File: config.mk
export PLATFORM = asap7
export DESIGN_NAME = multicycle_control
export DESIGN_NICKNAME = d
export VERILOG_FILES = /design/src/rtl/multicycle_control.sv
export SDC_FILE = /design/constraint.sdc
export NUM_CORES = 1
export LEC_CHECK = 0
export ABC_AREA = 1
export BUFFER_PORTS_ARGS = -buffer_cell BUFx4_ASAP7_75t_R
export CAP_MARGIN = 20
export CORE_MARGIN = 1.2
export CORE_UTILIZATION = 50
export CORNER = TC
export CTS_BUF_LIST = BUFx2_ASAP7_75t_R
export DETAILED_ROUTE_END_ITERATION = 16
export PLACE_DENSITY = 0.93
export SLEW_MARGIN = 5
export SYNTH_ARGS = -nofsm -noshare
export SYNTH_HDL_FRONTEND = slang
export SYNTH_SLANG_ARGS = --single-unit
File: constraint.sdc
# times in ps, capacitances in fF
create_clock -name clk -period 310 [get_ports clk]
set_input_delay 62 -clock clk [delete_from_list [all_inputs] [get_ports clk]]
set_output_delay 62 -clock clk [all_outputs]
set_load 2 [all_outputs]
File: src/rtl/multicycle_control.sv
// Multicycle CPU main control FSM: sequences fetch/decode/execute/memory/writeback
// and decodes datapath controls from the current state. Define CTRL_JUMP_EN for j support.
module multicycle_control (
  input  logic       clk,
  input  logic       rst_n,
  input  logic [5:0] opcode,
  input  logic       mem_ready,
  output logic       PCWrite,
  output logic       PCWriteCond,
  output logic       IorD,
  output logic       MemRead,
  output logic       MemWrite,
  output logic       MemtoReg,
  output logic       IRWrite,
  output logic       ALUSrcA,
  output logic       RegWrite,
  output logic       RegDst,
  output logic [1:0] PCSource,
  output logic [1:0] ALUSrcB,
  output logic [1:0] ALUOp,
  output logic       illegal_op,
  output logic [3:0] state
);

  typedef enum logic [3:0] {
    FETCH     = 4'd0,
    DECODE    = 4'd1,
    MEM_ADDR  = 4'd2,
    MEM_READ  = 4'd3,
    MEM_WB    = 4'd4,
    MEM_WRITE = 4'd5,
    EXECUTE   = 4'd6,
    R_WB      = 4'd7,
    BRANCH    = 4'd8,
    JUMP      = 4'd9
  } state_t;

  localparam logic [5:0] OP_RTYPE = 6'b000000;
  localparam logic [5:0] OP_LW    = 6'b100011;
  localparam logic [5:0] OP_SW    = 6'b101011;
  localparam logic [5:0] OP_BEQ   = 6'b000100;
  localparam logic [5:0] OP_J     = 6'b000010;

  state_t cur_st;
  state_t nxt_st;
  logic   op_legal;

  always_ff @(posedge clk or negedge rst_n) begin
    if (!rst_n) cur_st <= FETCH;
    else        cur_st <= nxt_st;
  end

  always_comb begin
    op_legal = 1'b0;
    case (opcode)
      OP_RTYPE, OP_LW, OP_SW, OP_BEQ: op_legal = 1'b1;
`ifdef CTRL_JUMP_EN
      OP_J:                           op_legal = 1'b1;
`endif
      default:                        op_legal = 1'b0;
    endcase
  end

  always_comb begin
    nxt_st = FETCH;
    case (cur_st)
      FETCH:     nxt_st = mem_ready ? DECODE : FETCH;
      DECODE: begin
        case (opcode)
          OP_RTYPE:     nxt_st = EXECUTE;
          OP_LW, OP_SW: nxt_st = MEM_ADDR;
          OP_BEQ:       nxt_st = BRANCH;
`ifdef CTRL_JUMP_EN
          OP_J:         nxt_st = JUMP;
`endif
          default:      nxt_st = FETCH;
        endcase
      end
      MEM_ADDR:  nxt_st = (opcode == OP_LW) ? MEM_READ : MEM_WRITE;
      MEM_READ:  nxt_st = mem_ready ? MEM_WB : MEM_READ;
      MEM_WB:    nxt_st = FETCH;
      MEM_WRITE: nxt_st = mem_ready ? FETCH : MEM_WRITE;
      EXECUTE:   nxt_st = R_WB;
      R_WB:      nxt_st = FETCH;
      BRANCH:    nxt_st = FETCH;
`ifdef CTRL_JUMP_EN
      JUMP:      nxt_st = FETCH;
`endif
      default:   nxt_st = FETCH;
    endcase
  end

  // Controls are decoded from state; rst_n gates them so a reset mid-access
  // drops every write/read strobe at once rather than at the next edge.
  always_comb begin
    PCWrite     = 1'b0;
    PCWriteCond = 1'b0;
    IorD        = 1'b0;
    MemRead     = 1'b0;
    MemWrite    = 1'b0;
    MemtoReg    = 1'b0;
    IRWrite     = 1'b0;
    ALUSrcA     = 1'b0;
    RegWrite    = 1'b0;
    RegDst      = 1'b0;
    PCSource    = 2'b00;
    ALUSrcB     = 2'b00;
    ALUOp       = 2'b00;
    illegal_op  = 1'b0;
    if (rst_n) begin
      case (cur_st)
        FETCH: begin
          MemRead = 1'b1;
          ALUSrcB = 2'b01;
          PCWrite = mem_ready;
          IRWrite = mem_ready;
        end
        DECODE: begin
          ALUSrcB    = 2'b11;
          illegal_op = ~op_legal;
        end
        MEM_ADDR: begin
          ALUSrcA = 1'b1;
          ALUSrcB = 2'b10;
        end
        MEM_READ: begin
          MemRead = 1'b1;
          IorD    = 1'b1;
        end
        MEM_WB: begin
          MemtoReg = 1'b1;
          RegWrite = 1'b1;
        end
        MEM_WRITE: begin
          IorD     = 1'b1;
          MemWrite = 1'b1;
        end
        EXECUTE: begin
          ALUSrcA = 1'b1;
          ALUOp   = 2'b10;
        end
        R_WB: begin
          RegDst   = 1'b1;
          RegWrite = 1'b1;
        end
        BRANCH: begin
          ALUSrcA     = 1'b1;
          ALUOp       = 2'b01;
          PCWriteCond = 1'b1;
          PCSource    = 2'b01;
        end
`ifdef CTRL_JUMP_EN
        JUMP: begin
          PCWrite  = 1'b1;
          PCSource = 2'b10;
        end
`endif
        default: ;
      endcase
    end
  end

  assign state = cur_st;

endmodule
# Word level (Yosys, flattened, before mapping)
# Index checks and enable logic that the tools add are counted.
[classes] n_reduce_logical=8 multipliers=0 magnitude_cmp=0 eq_ne=11 mux=33 div=0 add_sub_neg=0 shifts=0 bitwise_logic=1
[ops] op="$mux 1" n=24
[ops] op="$pmux 4 s6" n=1
[ops] op="$eq 4x3->1 const B" n=4
[ops] op="$eq 6x6->1 const B" n=2
[ops] op="$pmux 4 s3" n=1
[ops] op="$mux 3" n=3
[ops] op="$eq 4x2->1 const B" n=2
[ops] op="$reduce_or 2->1" n=4
[ops] op="$eq 6x3->1 const B" n=1
[ops] op="$logic_not 6->1" n=1
[ops] op="$pmux 2 s3" n=1
[ops] op="$eq 4x1->1 const B" n=1
[ops] op="$eq 4x4->1 const B" n=1
[ops] op="$logic_not 4->1" n=1
[ops] op="$mux 2" n=2
[ops] op="$pmux 2 s2" n=1
[ops] op="$reduce_or 4->1" n=1
[ops] op="$reduce_or 3->1" n=1
[ops] op="$not 1->1" n=1
[word_totals] mem_count=0 latch_bits=0 ram_bits=0 rom_bits=0 reg_bits=4 inputBits=9

# Logic depth before layout (Yosys ltp)
# Gate-level depths: netlist (run 1).
[logic_depth] ltp_word=6 depth_mapped=6 depth_no_buf=6

# Least setup slack after synthesis (run 1)
# OpenSTA, ideal clock, no wires.
[synth_timing] path_type="register to output" start="reg cur_st[1], in the netlist state[1]" end="out PCWrite" t_required_ps=248.0 path_stages_with_launch=5 setup_slack_ps=47.9 t_arrival_ps=200.1 path_cell_list="DFFASRHQNx1 AND2x2 AND2x2 AND3x1 BUFx2"
[synth_between] elab_chain_cells=3
[synth_rtl] element="start: declaration" line="44" rtl="state_t cur_st;"
[synth_rtl] element="start signal: assignment" line="50" rtl="else cur_st <= nxt_st;"
[synth_rtl] element="$logic_not 4->1"
[synth_rtl] element="$mux 1 (2 in a row)"
[synth_rtl] element="end: declaration" line="8" rtl="output logic PCWrite,"
# No other way between the ends.

# Final worst setup path (run 1)
[layout_timing] start="reg cur_st[2], in the netlist state[2]" end="out illegal_op"
[layout_between] elab_chain_cells=3
[layout_rtl] element="$eq 4x1->1" line="111" rtl="case (cur_st)"
[layout_rtl] element="$mux 1" line="111"
[layout_rtl] element="$mux 1" line="110" rtl="if (rst_n) begin"
[layout_rtl] element="end: declaration" line="21" rtl="output logic illegal_op,"
# No other way between the ends.

==> results.yml, run 1 <==
clock_network:
  worstSkewPairLatency_ps: 34
  hold_buffers: 0
  clockRootBuffer: "BUFx2"
  clock-sinks: 4
  cts_htree_levels: 1
  ctsResizeCount: 0
  clock_tree.buffer_depth: 2
  cts_tree: "done"
  numCtsBuffers: 3
  clk_pin_slew_ps: 10
setup_path:
  cp_max_fo: 4
  max_stage_delay_ps: 61
  r2r_setup_slack_ps: 114
  cp.required_ps: 248
  crit_buf_inv: 3
  r2r-start: "state[3]"
  startpoint_type: "flop"
  worstPathArrival_ps: 239
  reg2reg_depth: 7
  path_delay_family: "simple AND/OR/NAND/NOR gates"
  worstSetupPathType: "reg2out"
  crit_chain: "NAND2x1, INVx2, NAND2x2, INVx3, NAND3x2, NOR2x2, BUFx4"
  crit_path_end_kind: "primary output"
  crit_path_top_delay_cell: "DFFASRHQNx1"
  r2r_end: "state[2]"
pwr:
  clockPowerShare: 0.279
  power_density_nw_per_um2: 4270
  ir_worst_vdd_mv: 0.788
  p_sw_frac: 0.390
  comb_power_share: 0.530
  p_switching_uw: 21.5
  p_int_uw: 33.7
  power_frac_seq: 0.191
  p_leak_uw: 0.0133
floorplan:
  die_h_um: 6.59
  core_area_um2: 15.5
  rows: 14
  die-area_um2: 43.5
  die_w_um: 6.59
  io_pins: 30
  initial_core_util: 0.567
run_status:
  status: "finished clean"
placement:
  numPlacedInstances: 134
  dpl-instance-area_um2: 12.3
  hpwlAfterDp_um: 160
  port_buffers: 28
  gp_congestion: 0.477
  dp_worst_setup_slack_ps: 26.4
sta:
  clock.fmax_mhz: 3330
  fin_crit_ps: 301
  clock_skew_ps: 1.40
  fin_ws_ps: 9.48
  maxSlewViolCount: 0
  relSlewSlack: 0.847
  tightest_slew_ps: 49.1
  fin_crit_sh: 0.969
  setup_viol: 0
  hold_viol_final: 0
min_path:
  hold_path_class: "in2async"
flow_run:
  cap_violations: 0
logic_synthesis:
  synth_area_um2: 8.79
  ys_ff_latch: 4
  synthMostInstantiatedCell: "NOR2x1"
  yosysTopAreaCellShare: 0.172
  syn_avg_cell_area_um2: 0.111
  synth_seq_area_share: 0.172
  yosysTopAreaCell: "DFFASRHQNx1"
  synth_common_cells: "NOR2x1, INVx1"
  yosysUniqueCellTypes: 24
  async_reset_ff_frac: 1.00
  yosysWarnings: 1
  synth_area_leaders: "DFFASRHQNx1, NOR2x1, NAND2x2"
  synth-main-ff-cell: "DFFASRHQNx1"
  netlist_instances: 79
layout:
  syn_to_final_growth_pct: 46.9
  largest_register_ffs: 4
  antenna_cells: 0
  final_cell_area_um2: 12.9
  layout-drive-gt1-share: 0.554
  stdcell_count: 140
  nets: 123
grt:
  grt_max_degree: 13
  grt_pass1_wl_um: 303
  grt_usage: 0.0559
  grt_pass1_vias: 696
  grt-ovfl-total: 0
drt:
  dr.pass1.iters: 2
  antenna_left: 0
  routedWlPerCell_um: 1.34
  via_count: 733
  first_iter_violations: 1
  wirelength_um: 188
  drc_errors: 0
  viasPerCell: 5.24
[worst max-delay path by stage]
stage                   from    endpoint  slack [ps]  cells after the start
floorplan           state[1]     PCWrite          48                      4
global placement    state[1]  illegal_op          29                      7
detailed placement  state[1]  illegal_op          26                      7
CTS                 state[0]        IorD           3                      5
global route        state[2]  illegal_op        -0.3                      7
finish              state[2]  illegal_op           9                      7
[cell usage in the layout (no fill, tap or decap), drive strengths merged]
cell type / n
AND2: 4
AND3: 5
AND4: 1
AO21: 2
AOI21: 1
AOI211: 1
BUF: 35
DFFASRHQN: 4
INV: 15
NAND2: 9
NAND3: 5
NOR2: 18
OA21: 2
OA211: 1
OAI21: 3
OR2: 1
TIEHI: 4
TIELO: 1
[stage by stage]
stage               utilization  hold slack (ps)  total power (µW)  setup TNS, ps
global route              0.833             29.1              57.7         -0.283
global placement          0.794             65.9              38.1              0
detailed placement        0.794             66.0              38.5              0
finish                    0.833             30.6              55.2              0
floorplan                     -             40.8              29.3              0
CTS                       0.823             29.7              54.1              0
[power groups by stage]
stage / Combinational [µW] / Sequential (µW) / Clock (µW)
after floorplan: 17.6 / 11.7 / 0
after detailed placement: 26.8 / 11.6 / 0
after global placement: 26.5 / 11.6 / 0
after CTS: 27.3 / 11.3 / 15.5
after global routing: 30.6 / 10.6 / 16.5
final: 29.2 / 10.6 / 15.4
[cells by family (layout without fill, tap and decap cells)]
group	Yosys count	after routing	synth area share
buf+inv	20	50	0.131
compound gates	10	10	0.133
simple gates	43	43	0.554
flops	4	4	0.172
other cells	2	5	0.00995
[worst register-to-register path: stages (launching register included)]
cell         delay (ps)
DFFASRHQNx1          60
BUFx3                24
INVx2                11
NOR2x2               17
NAND2x2              15
OAI21x1              18
NOR2x1               20
NAND2x2              13
[layer usage]
| layer | vias to the layer above | routed length, µm | global-route usage | part of all wire |
|---|---|---|---|---|
| M3 | 69 | 95 | 0.115 | 0.51 |
| M6 | 0 | 0 | 0 | 0 |
| M4 | 14 | 20 | 0.0218 | 0.11 |
| M1 | 299 | - | - | - |
| M2 | 351 | 58 | 0.104 | 0.31 |
| M5 | 0 | 14 | 0.0325 | 0.074 |
| M7 | - | 0 | 0 | 0 |
[area by class of cell]
class                           count  area, µm²
Multi-Input combinational cell     53       6.04
Sequential cell                     4       1.52
Inverter                           15      0.787
Tie cell                            5      0.219
Clock buffer                        3      0.219
Fill cell                          79       2.60
Tap cell                           28      0.816
Timing Repair Buffer               32       3.32
[repair_timing]
| item | CTS | global route |
|---|---|---|
| endpoints found under the setup margin | 4 | 4 |
| setup buffers | 2 | 1 |
| pin swaps | 0 | 1 |
No activity file was read; power rests on OpenSTA's default activity.
==> inputs of run 2 (changes only) <==
Settings changed: ABC_AREA 1 to unset, CORE_UTILIZATION 50 to 48, PLACE_DENSITY 0.93 to 0.92, SKIP_CTS_REPAIR_TIMING set to 1.
==> run 2 against run 1 <==
  * Cell count is 7.1% lower
  * Largest power group unchanged
  * Sequential power grew 6%
  * Critical path depth is 2 lower
==> results.yml, run 2 <==
run_status:
  status: "finished clean"
logic_synthesis:
  synth_common_cells: "NOR2x1, AND3x1, AND2x2, OR4x1"
  synth_seq_area_share: 0.189
  synth-simple-area-share: 0.504
  syn_avg_cell_area_um2: 0.111
  synthMostInstantiatedCell: "NOR2x1"
  netlist_instances: 72
  synth-adder-area-share: 0
  yosysTopAreaCellShare: 0.189
  synth_comb_area_leader: "simple AND/OR/NAND/NOR gates"
  synth_area_um2: 8.02
  async_reset_ff_frac: 1.00
  synth_xor_area_frac: 0.0218
  synth-main-ff-cell: "DFFASRHQNx1"
  synth_area_leaders: "DFFASRHQNx1, NOR2x1, AND3x1"
  ys_ff_latch: 4
  yosysWarnings: 1
  yosysTopAreaCell: "DFFASRHQNx1"
  synth_compound_area_frac: 0.105
  yosysUniqueCellTypes: 26
layout:
  final_common_cell: "BUFx4"
  n_fill_cell: 99
  layout-drive-gt1-share: 0.520
  multiInputGateArea_um2: 5.06
  final_cell_mix: "BUFx4, NOR2x1, AND3x1"
  nets: 113
  syn_to_final_growth_pct: 42.9
  antenna_cells: 0
  largest_register_ffs: 4
  seq_area_um2: 1.52
drt:
  wl_m4_um: 16
  wirelength_um: 175
  drc_errors: 0
  wl_m3_um: 87
  viasPerCell: 5.46
  via_count: 710
  antenna_left: 0
  wl_m2_um: 58
  top_layer_used: "M5"
  dr.pass1.iters: 2
  routedWlPerCell_um: 1.35
  first_iter_violations: 4
setup_path:
  cp_max_fo: 7
  critical_path.startpoint: "state[1]"
  r2r-start: "state[1]"
  startpoint_type: "flop"
  max_stage_delay_ps: 80
  crit_path_end_kind: "primary output"
  reg2reg_depth: 5
  worstPathArrival_ps: 238
  crit_chain: "BUFx3, INVx6, AND2x2, OA21x2, BUFx4"
  crit_path_top_delay_cell: "DFFASRHQNx1"
  cp.required_ps: 248
  worstSetupPathType: "reg2out"
clock_network:
  clk_pin_slew_ps: 9
  clockRootBuffer: "BUFx2"
  clock-sinks: 4
  cts_tree: "done"
  worstSkewPairLatency_ps: 33
  cts_htree_levels: 1
  numCtsBuffers: 3
  clock_tree.buffer_depth: 2
placement:
  gp_congestion: 0.475
  port_buffers: 28
  hpwlAfterDp_um: 153
floorplan:
  core_area_um2: 15.1
  initial_core_util: 0.531
  die_w_um: 6.49
  rows: 14
  io_pins: 30
  die-area_um2: 42.1
  die_h_um: 6.49
sta:
  setup_viol: 0
  clock.fmax_mhz: 3340
  hold_viol_final: 0
  maxSlewViolCount: 0
  fin_crit_sh: 0.967
  relSlewSlack: 0.757
  tightest_slew_ps: 77.6
  rsz0062_at_grt: "false"
  fin_crit_ps: 300
  clock_skew_ps: 1.28
  tns_ps: 0
  fin_hold_ws_ps: 26.9
grt:
  grt_pass1_wl_um: 293
  grt-ovfl-total: 0
  grt_max_degree: 15
  grt_pass1_vias: 731
  grt_usage: 0.0527
pwr:
  ir_worst_vdd_mv: 2.16
  p_leak_uw: 0.0120
  power_density_nw_per_um2: 4460
flow_run:
  cap_violations: 0
min_path:
  hold_path_class: "in2async"
[run 2: cell types whose count changed after synthesis, moves of 3 or more]
| cell | change |
|---|---|
| AND4x1 | +4 |
| NOR2x2 | -5 |
| OR4x1 | +6 |
| NAND2x2 | -4 |
| INVx1 | -7 |
| OR3x1 | +3 |
| OAI21x1 | -3 |
| AO21x1 | +3 |
| NOR2x1 | -4 |
[run 2: path summary, 6_finish.rpt]
kind | end | slack (ps)
max | IorD | 10
max in group asynchronous | state[0] | 268
max reg2reg | state[2] | 74
min | state[1] | 27
min reg2reg | state[0] | 92
min in group clk | state[3] | 65
[run 2: report_power, final]
part | leakage (µW) | total (µW) | switching (µW) | internal [µW]
logic | 0.0112 | 24.8 | 12.4 | 12.4
clock network | 0.000205 | 15.2 | 5.49 | 9.71
registers | 0.000592 | 11.2 | 0.921 | 10.2
[run 2: layout make-up]
type	count	share of cell area
flip-flops and latches	4	0.132
clock buffers	3	0.0191
well taps	28	0.0712
inverters	7	0.0369
multi-input cells	51	0.441
tie cells	5	0.0191
repair buffers	32	0.280
[run 2: critical path, delay by kind of cell (launching register included)]
family          cells  cell delay, ps
buf+inv             3              76
flops               1              80
compound gates      1              22
simple gates        1              24
[run 2: cells by family after synthesis]
kind of cell,count (synthesis)
compound gates,8
xor+xnor,1
buf+inv,15
flops,4
other cells,2
simple gates,42
[run 2: routing by layer]
metal,track usage,up-vias
M1,-,297
M2,0.0940,362
M3,0.110,38
M4,0.0190,13
M5,0.0349,0
M6,0,0
M7,0,-
[run 2: stage by stage]
step                power, µW  area (µm²)  cells  setup WS [ps]   util
floorplan                26.8        8.15     75           63.7      -
global placement         35.9        11.2    127           47.0  0.744
detailed placement       36.2        11.2    127           45.6  0.744
CTS                      51.3        11.5    130           10.9  0.759
global route             53.1        11.5    130           3.58  0.759
finish                   51.1        11.5    130           10.3  0.759
==> inputs of run 3 (changes only) <==
Settings changed: PLACE_DENSITY 0.92 to 0.81.
==> run 3 against run 2 <==
  * Critical path depth shrank 1
  * Clock power is essentially flat
  * Combinational power fell by 3%
  * Utilization unchanged
  * Worst hold slack got worse by 0.85 ps
  * Total power rose by 0.48%
  * Worst setup slack gained 8.5 ps
  * Global-route usage rose by 0.18 points
  * Critical endpoint is now ALUSrcB[1]
  * Largest cell class unchanged
==> results.yml, run 3 (synthesized netlist as in run 2, its figures left out) <==
run_status:
  status: "finished clean"
flow_run:
  cap_violations: 0
sta:
  clock.fmax_mhz: 3430
  clock_skew_ps: 1.56
  hold_viol_final: 0
  fin_crit_sh: 0.939
  fin_crit_ps: 291
  relSlewSlack: 0.754
  tns_ps: 0
  setup_viol: 0
  maxSlewViolCount: 0
  rsz0062_at_grt: "false"
  tightest_slew_ps: 78.8
layout:
  n_fill_cell: 91
  antenna_cells: 0
  final_cell_mix: "BUFx4, NOR2x1, AND3x1"
  largest_register_ffs: 4
  nets: 113
  syn_to_final_growth_pct: 42.9
  layout-drive-gt1-share: 0.520
  final_common_cell: "BUFx4"
  stdcell_count: 130
grt:
  grt_pass1_vias: 693
  grt-ovfl-total: 0
  grt_max_degree: 11
  grt_usage: 0.0545
  grt_pass1_wl_um: 295
clock_network:
  worstSkewPairLatency_ps: 34
  clock-sinks: 4
  cts_tree: "done"
  clock_tree.buffer_depth: 2
  clk_pin_slew_ps: 10
  clockRootBuffer: "BUFx2"
  cts_htree_levels: 1
  numCtsBuffers: 3
floorplan:
  rows: 14
  core_area_um2: 15.1
  die-area_um2: 42.1
  die_h_um: 6.49
  initial_core_util: 0.531
  io_pins: 30
  die_w_um: 6.49
setup_path:
  cp_max_fo: 8
  startpoint_type: "flop"
  worstSetupPathType: "reg2out"
  crit_path_end_kind: "primary output"
  cp.required_ps: 248
  worstPathArrival_ps: 229
pwr:
  power_density_nw_per_um2: 4480
  p_leak_uw: 0.0120
  ir_worst_vdd_mv: 1.52
placement:
  hpwlAfterDp_um: 151
  port_buffers: 28
  gp_congestion: 0.474
  numPlacedInstances: 127
drt:
  dr.pass1.iters: 2
  viasPerCell: 5.61
  wirelength_um: 173
  first_iter_violations: 19
  via_count: 729
  antenna_left: 0
  drc_errors: 0
  routedWlPerCell_um: 1.33
min_path:
  hold_path_class: "in2async"
-- run 3: cell counts in the layout (fill, tap and decap cells not counted) --
Identical to the previous run, type by type.
-- run 3: report_power, final --
| part | internal [µW] | switching [µW] | total, µW |
|---|---|---|---|
| Combinational | 12.4 | 11.7 | 24.1 |
| Sequential | 10.2 | 1.50 | 11.7 |
| Clock | 9.72 | 5.83 | 15.5 |
| Total | 32.3 | 19.0 | 51.4 |
-- run 3: worst paths after layout --
kind	start	to	slack [ps]	cells after the start
hold reg to reg	state[3]	state[0]	91	2
hold / removal	rst_n	state[0]	26	1
setup / recovery	state[0]	ALUSrcB[1]	19	4
min in group clk	opcode[2]	state[3]	64	3
max in group asynchronous	rst_n	state[2]	269	1
setup reg to reg	state[0]	state[2]	75	4
-- run 3: through the flow --
stage | util | worst slack [ps] | area [µm²] | power (µW) | hold WS [ps]
final | 0.759 | 18.8 | 11.5 | 51.4 | 26.1
after global placement | 0.744 | 46.6 | 11.2 | 36.0 | 63.0
after floorplan | - | 63.7 | 8.15 | 26.8 | 40.8
after detailed placement | 0.744 | 44.8 | 11.2 | 36.1 | 63.3
after global routing | 0.759 | 11.2 | 11.5 | 53.9 | 25.6
after CTS | 0.759 | 18.0 | 11.5 | 51.6 | 26.0
-- run 3: layer usage --
metal | wire [µm] | GRT usage
M2 | 62 | 0.108
M3 | 83 | 0.105
M4 | 13 | 0.0140
M5 | 14 | 0.0410
M6 | 0 | 0
M7 | 0 | 0
-- run 3: cell type report --
| type | count | area (µm²) | share of cell area |
|---|---|---|---|
| Sequential cell | 4 | 1.52 | 0.132 |
| Tie cell | 5 | 0.219 | 0.0191 |
| Inverter | 7 | 0.423 | 0.0369 |
| Timing Repair Buffer | 32 | 3.21 | 0.280 |
| Tap cell | 28 | 0.816 | 0.0712 |
| Multi-Input combinational cell | 51 | 5.06 | 0.441 |
| Clock buffer | 3 | 0.219 | 0.0191 |
-- run 3: worst max-delay path, stage by stage (launching register included) --
cell and delay (ps):
DFFASRHQNx1 88, XNOR2x1 37, INVx1 13, AND4x1 30
BUFx4 26
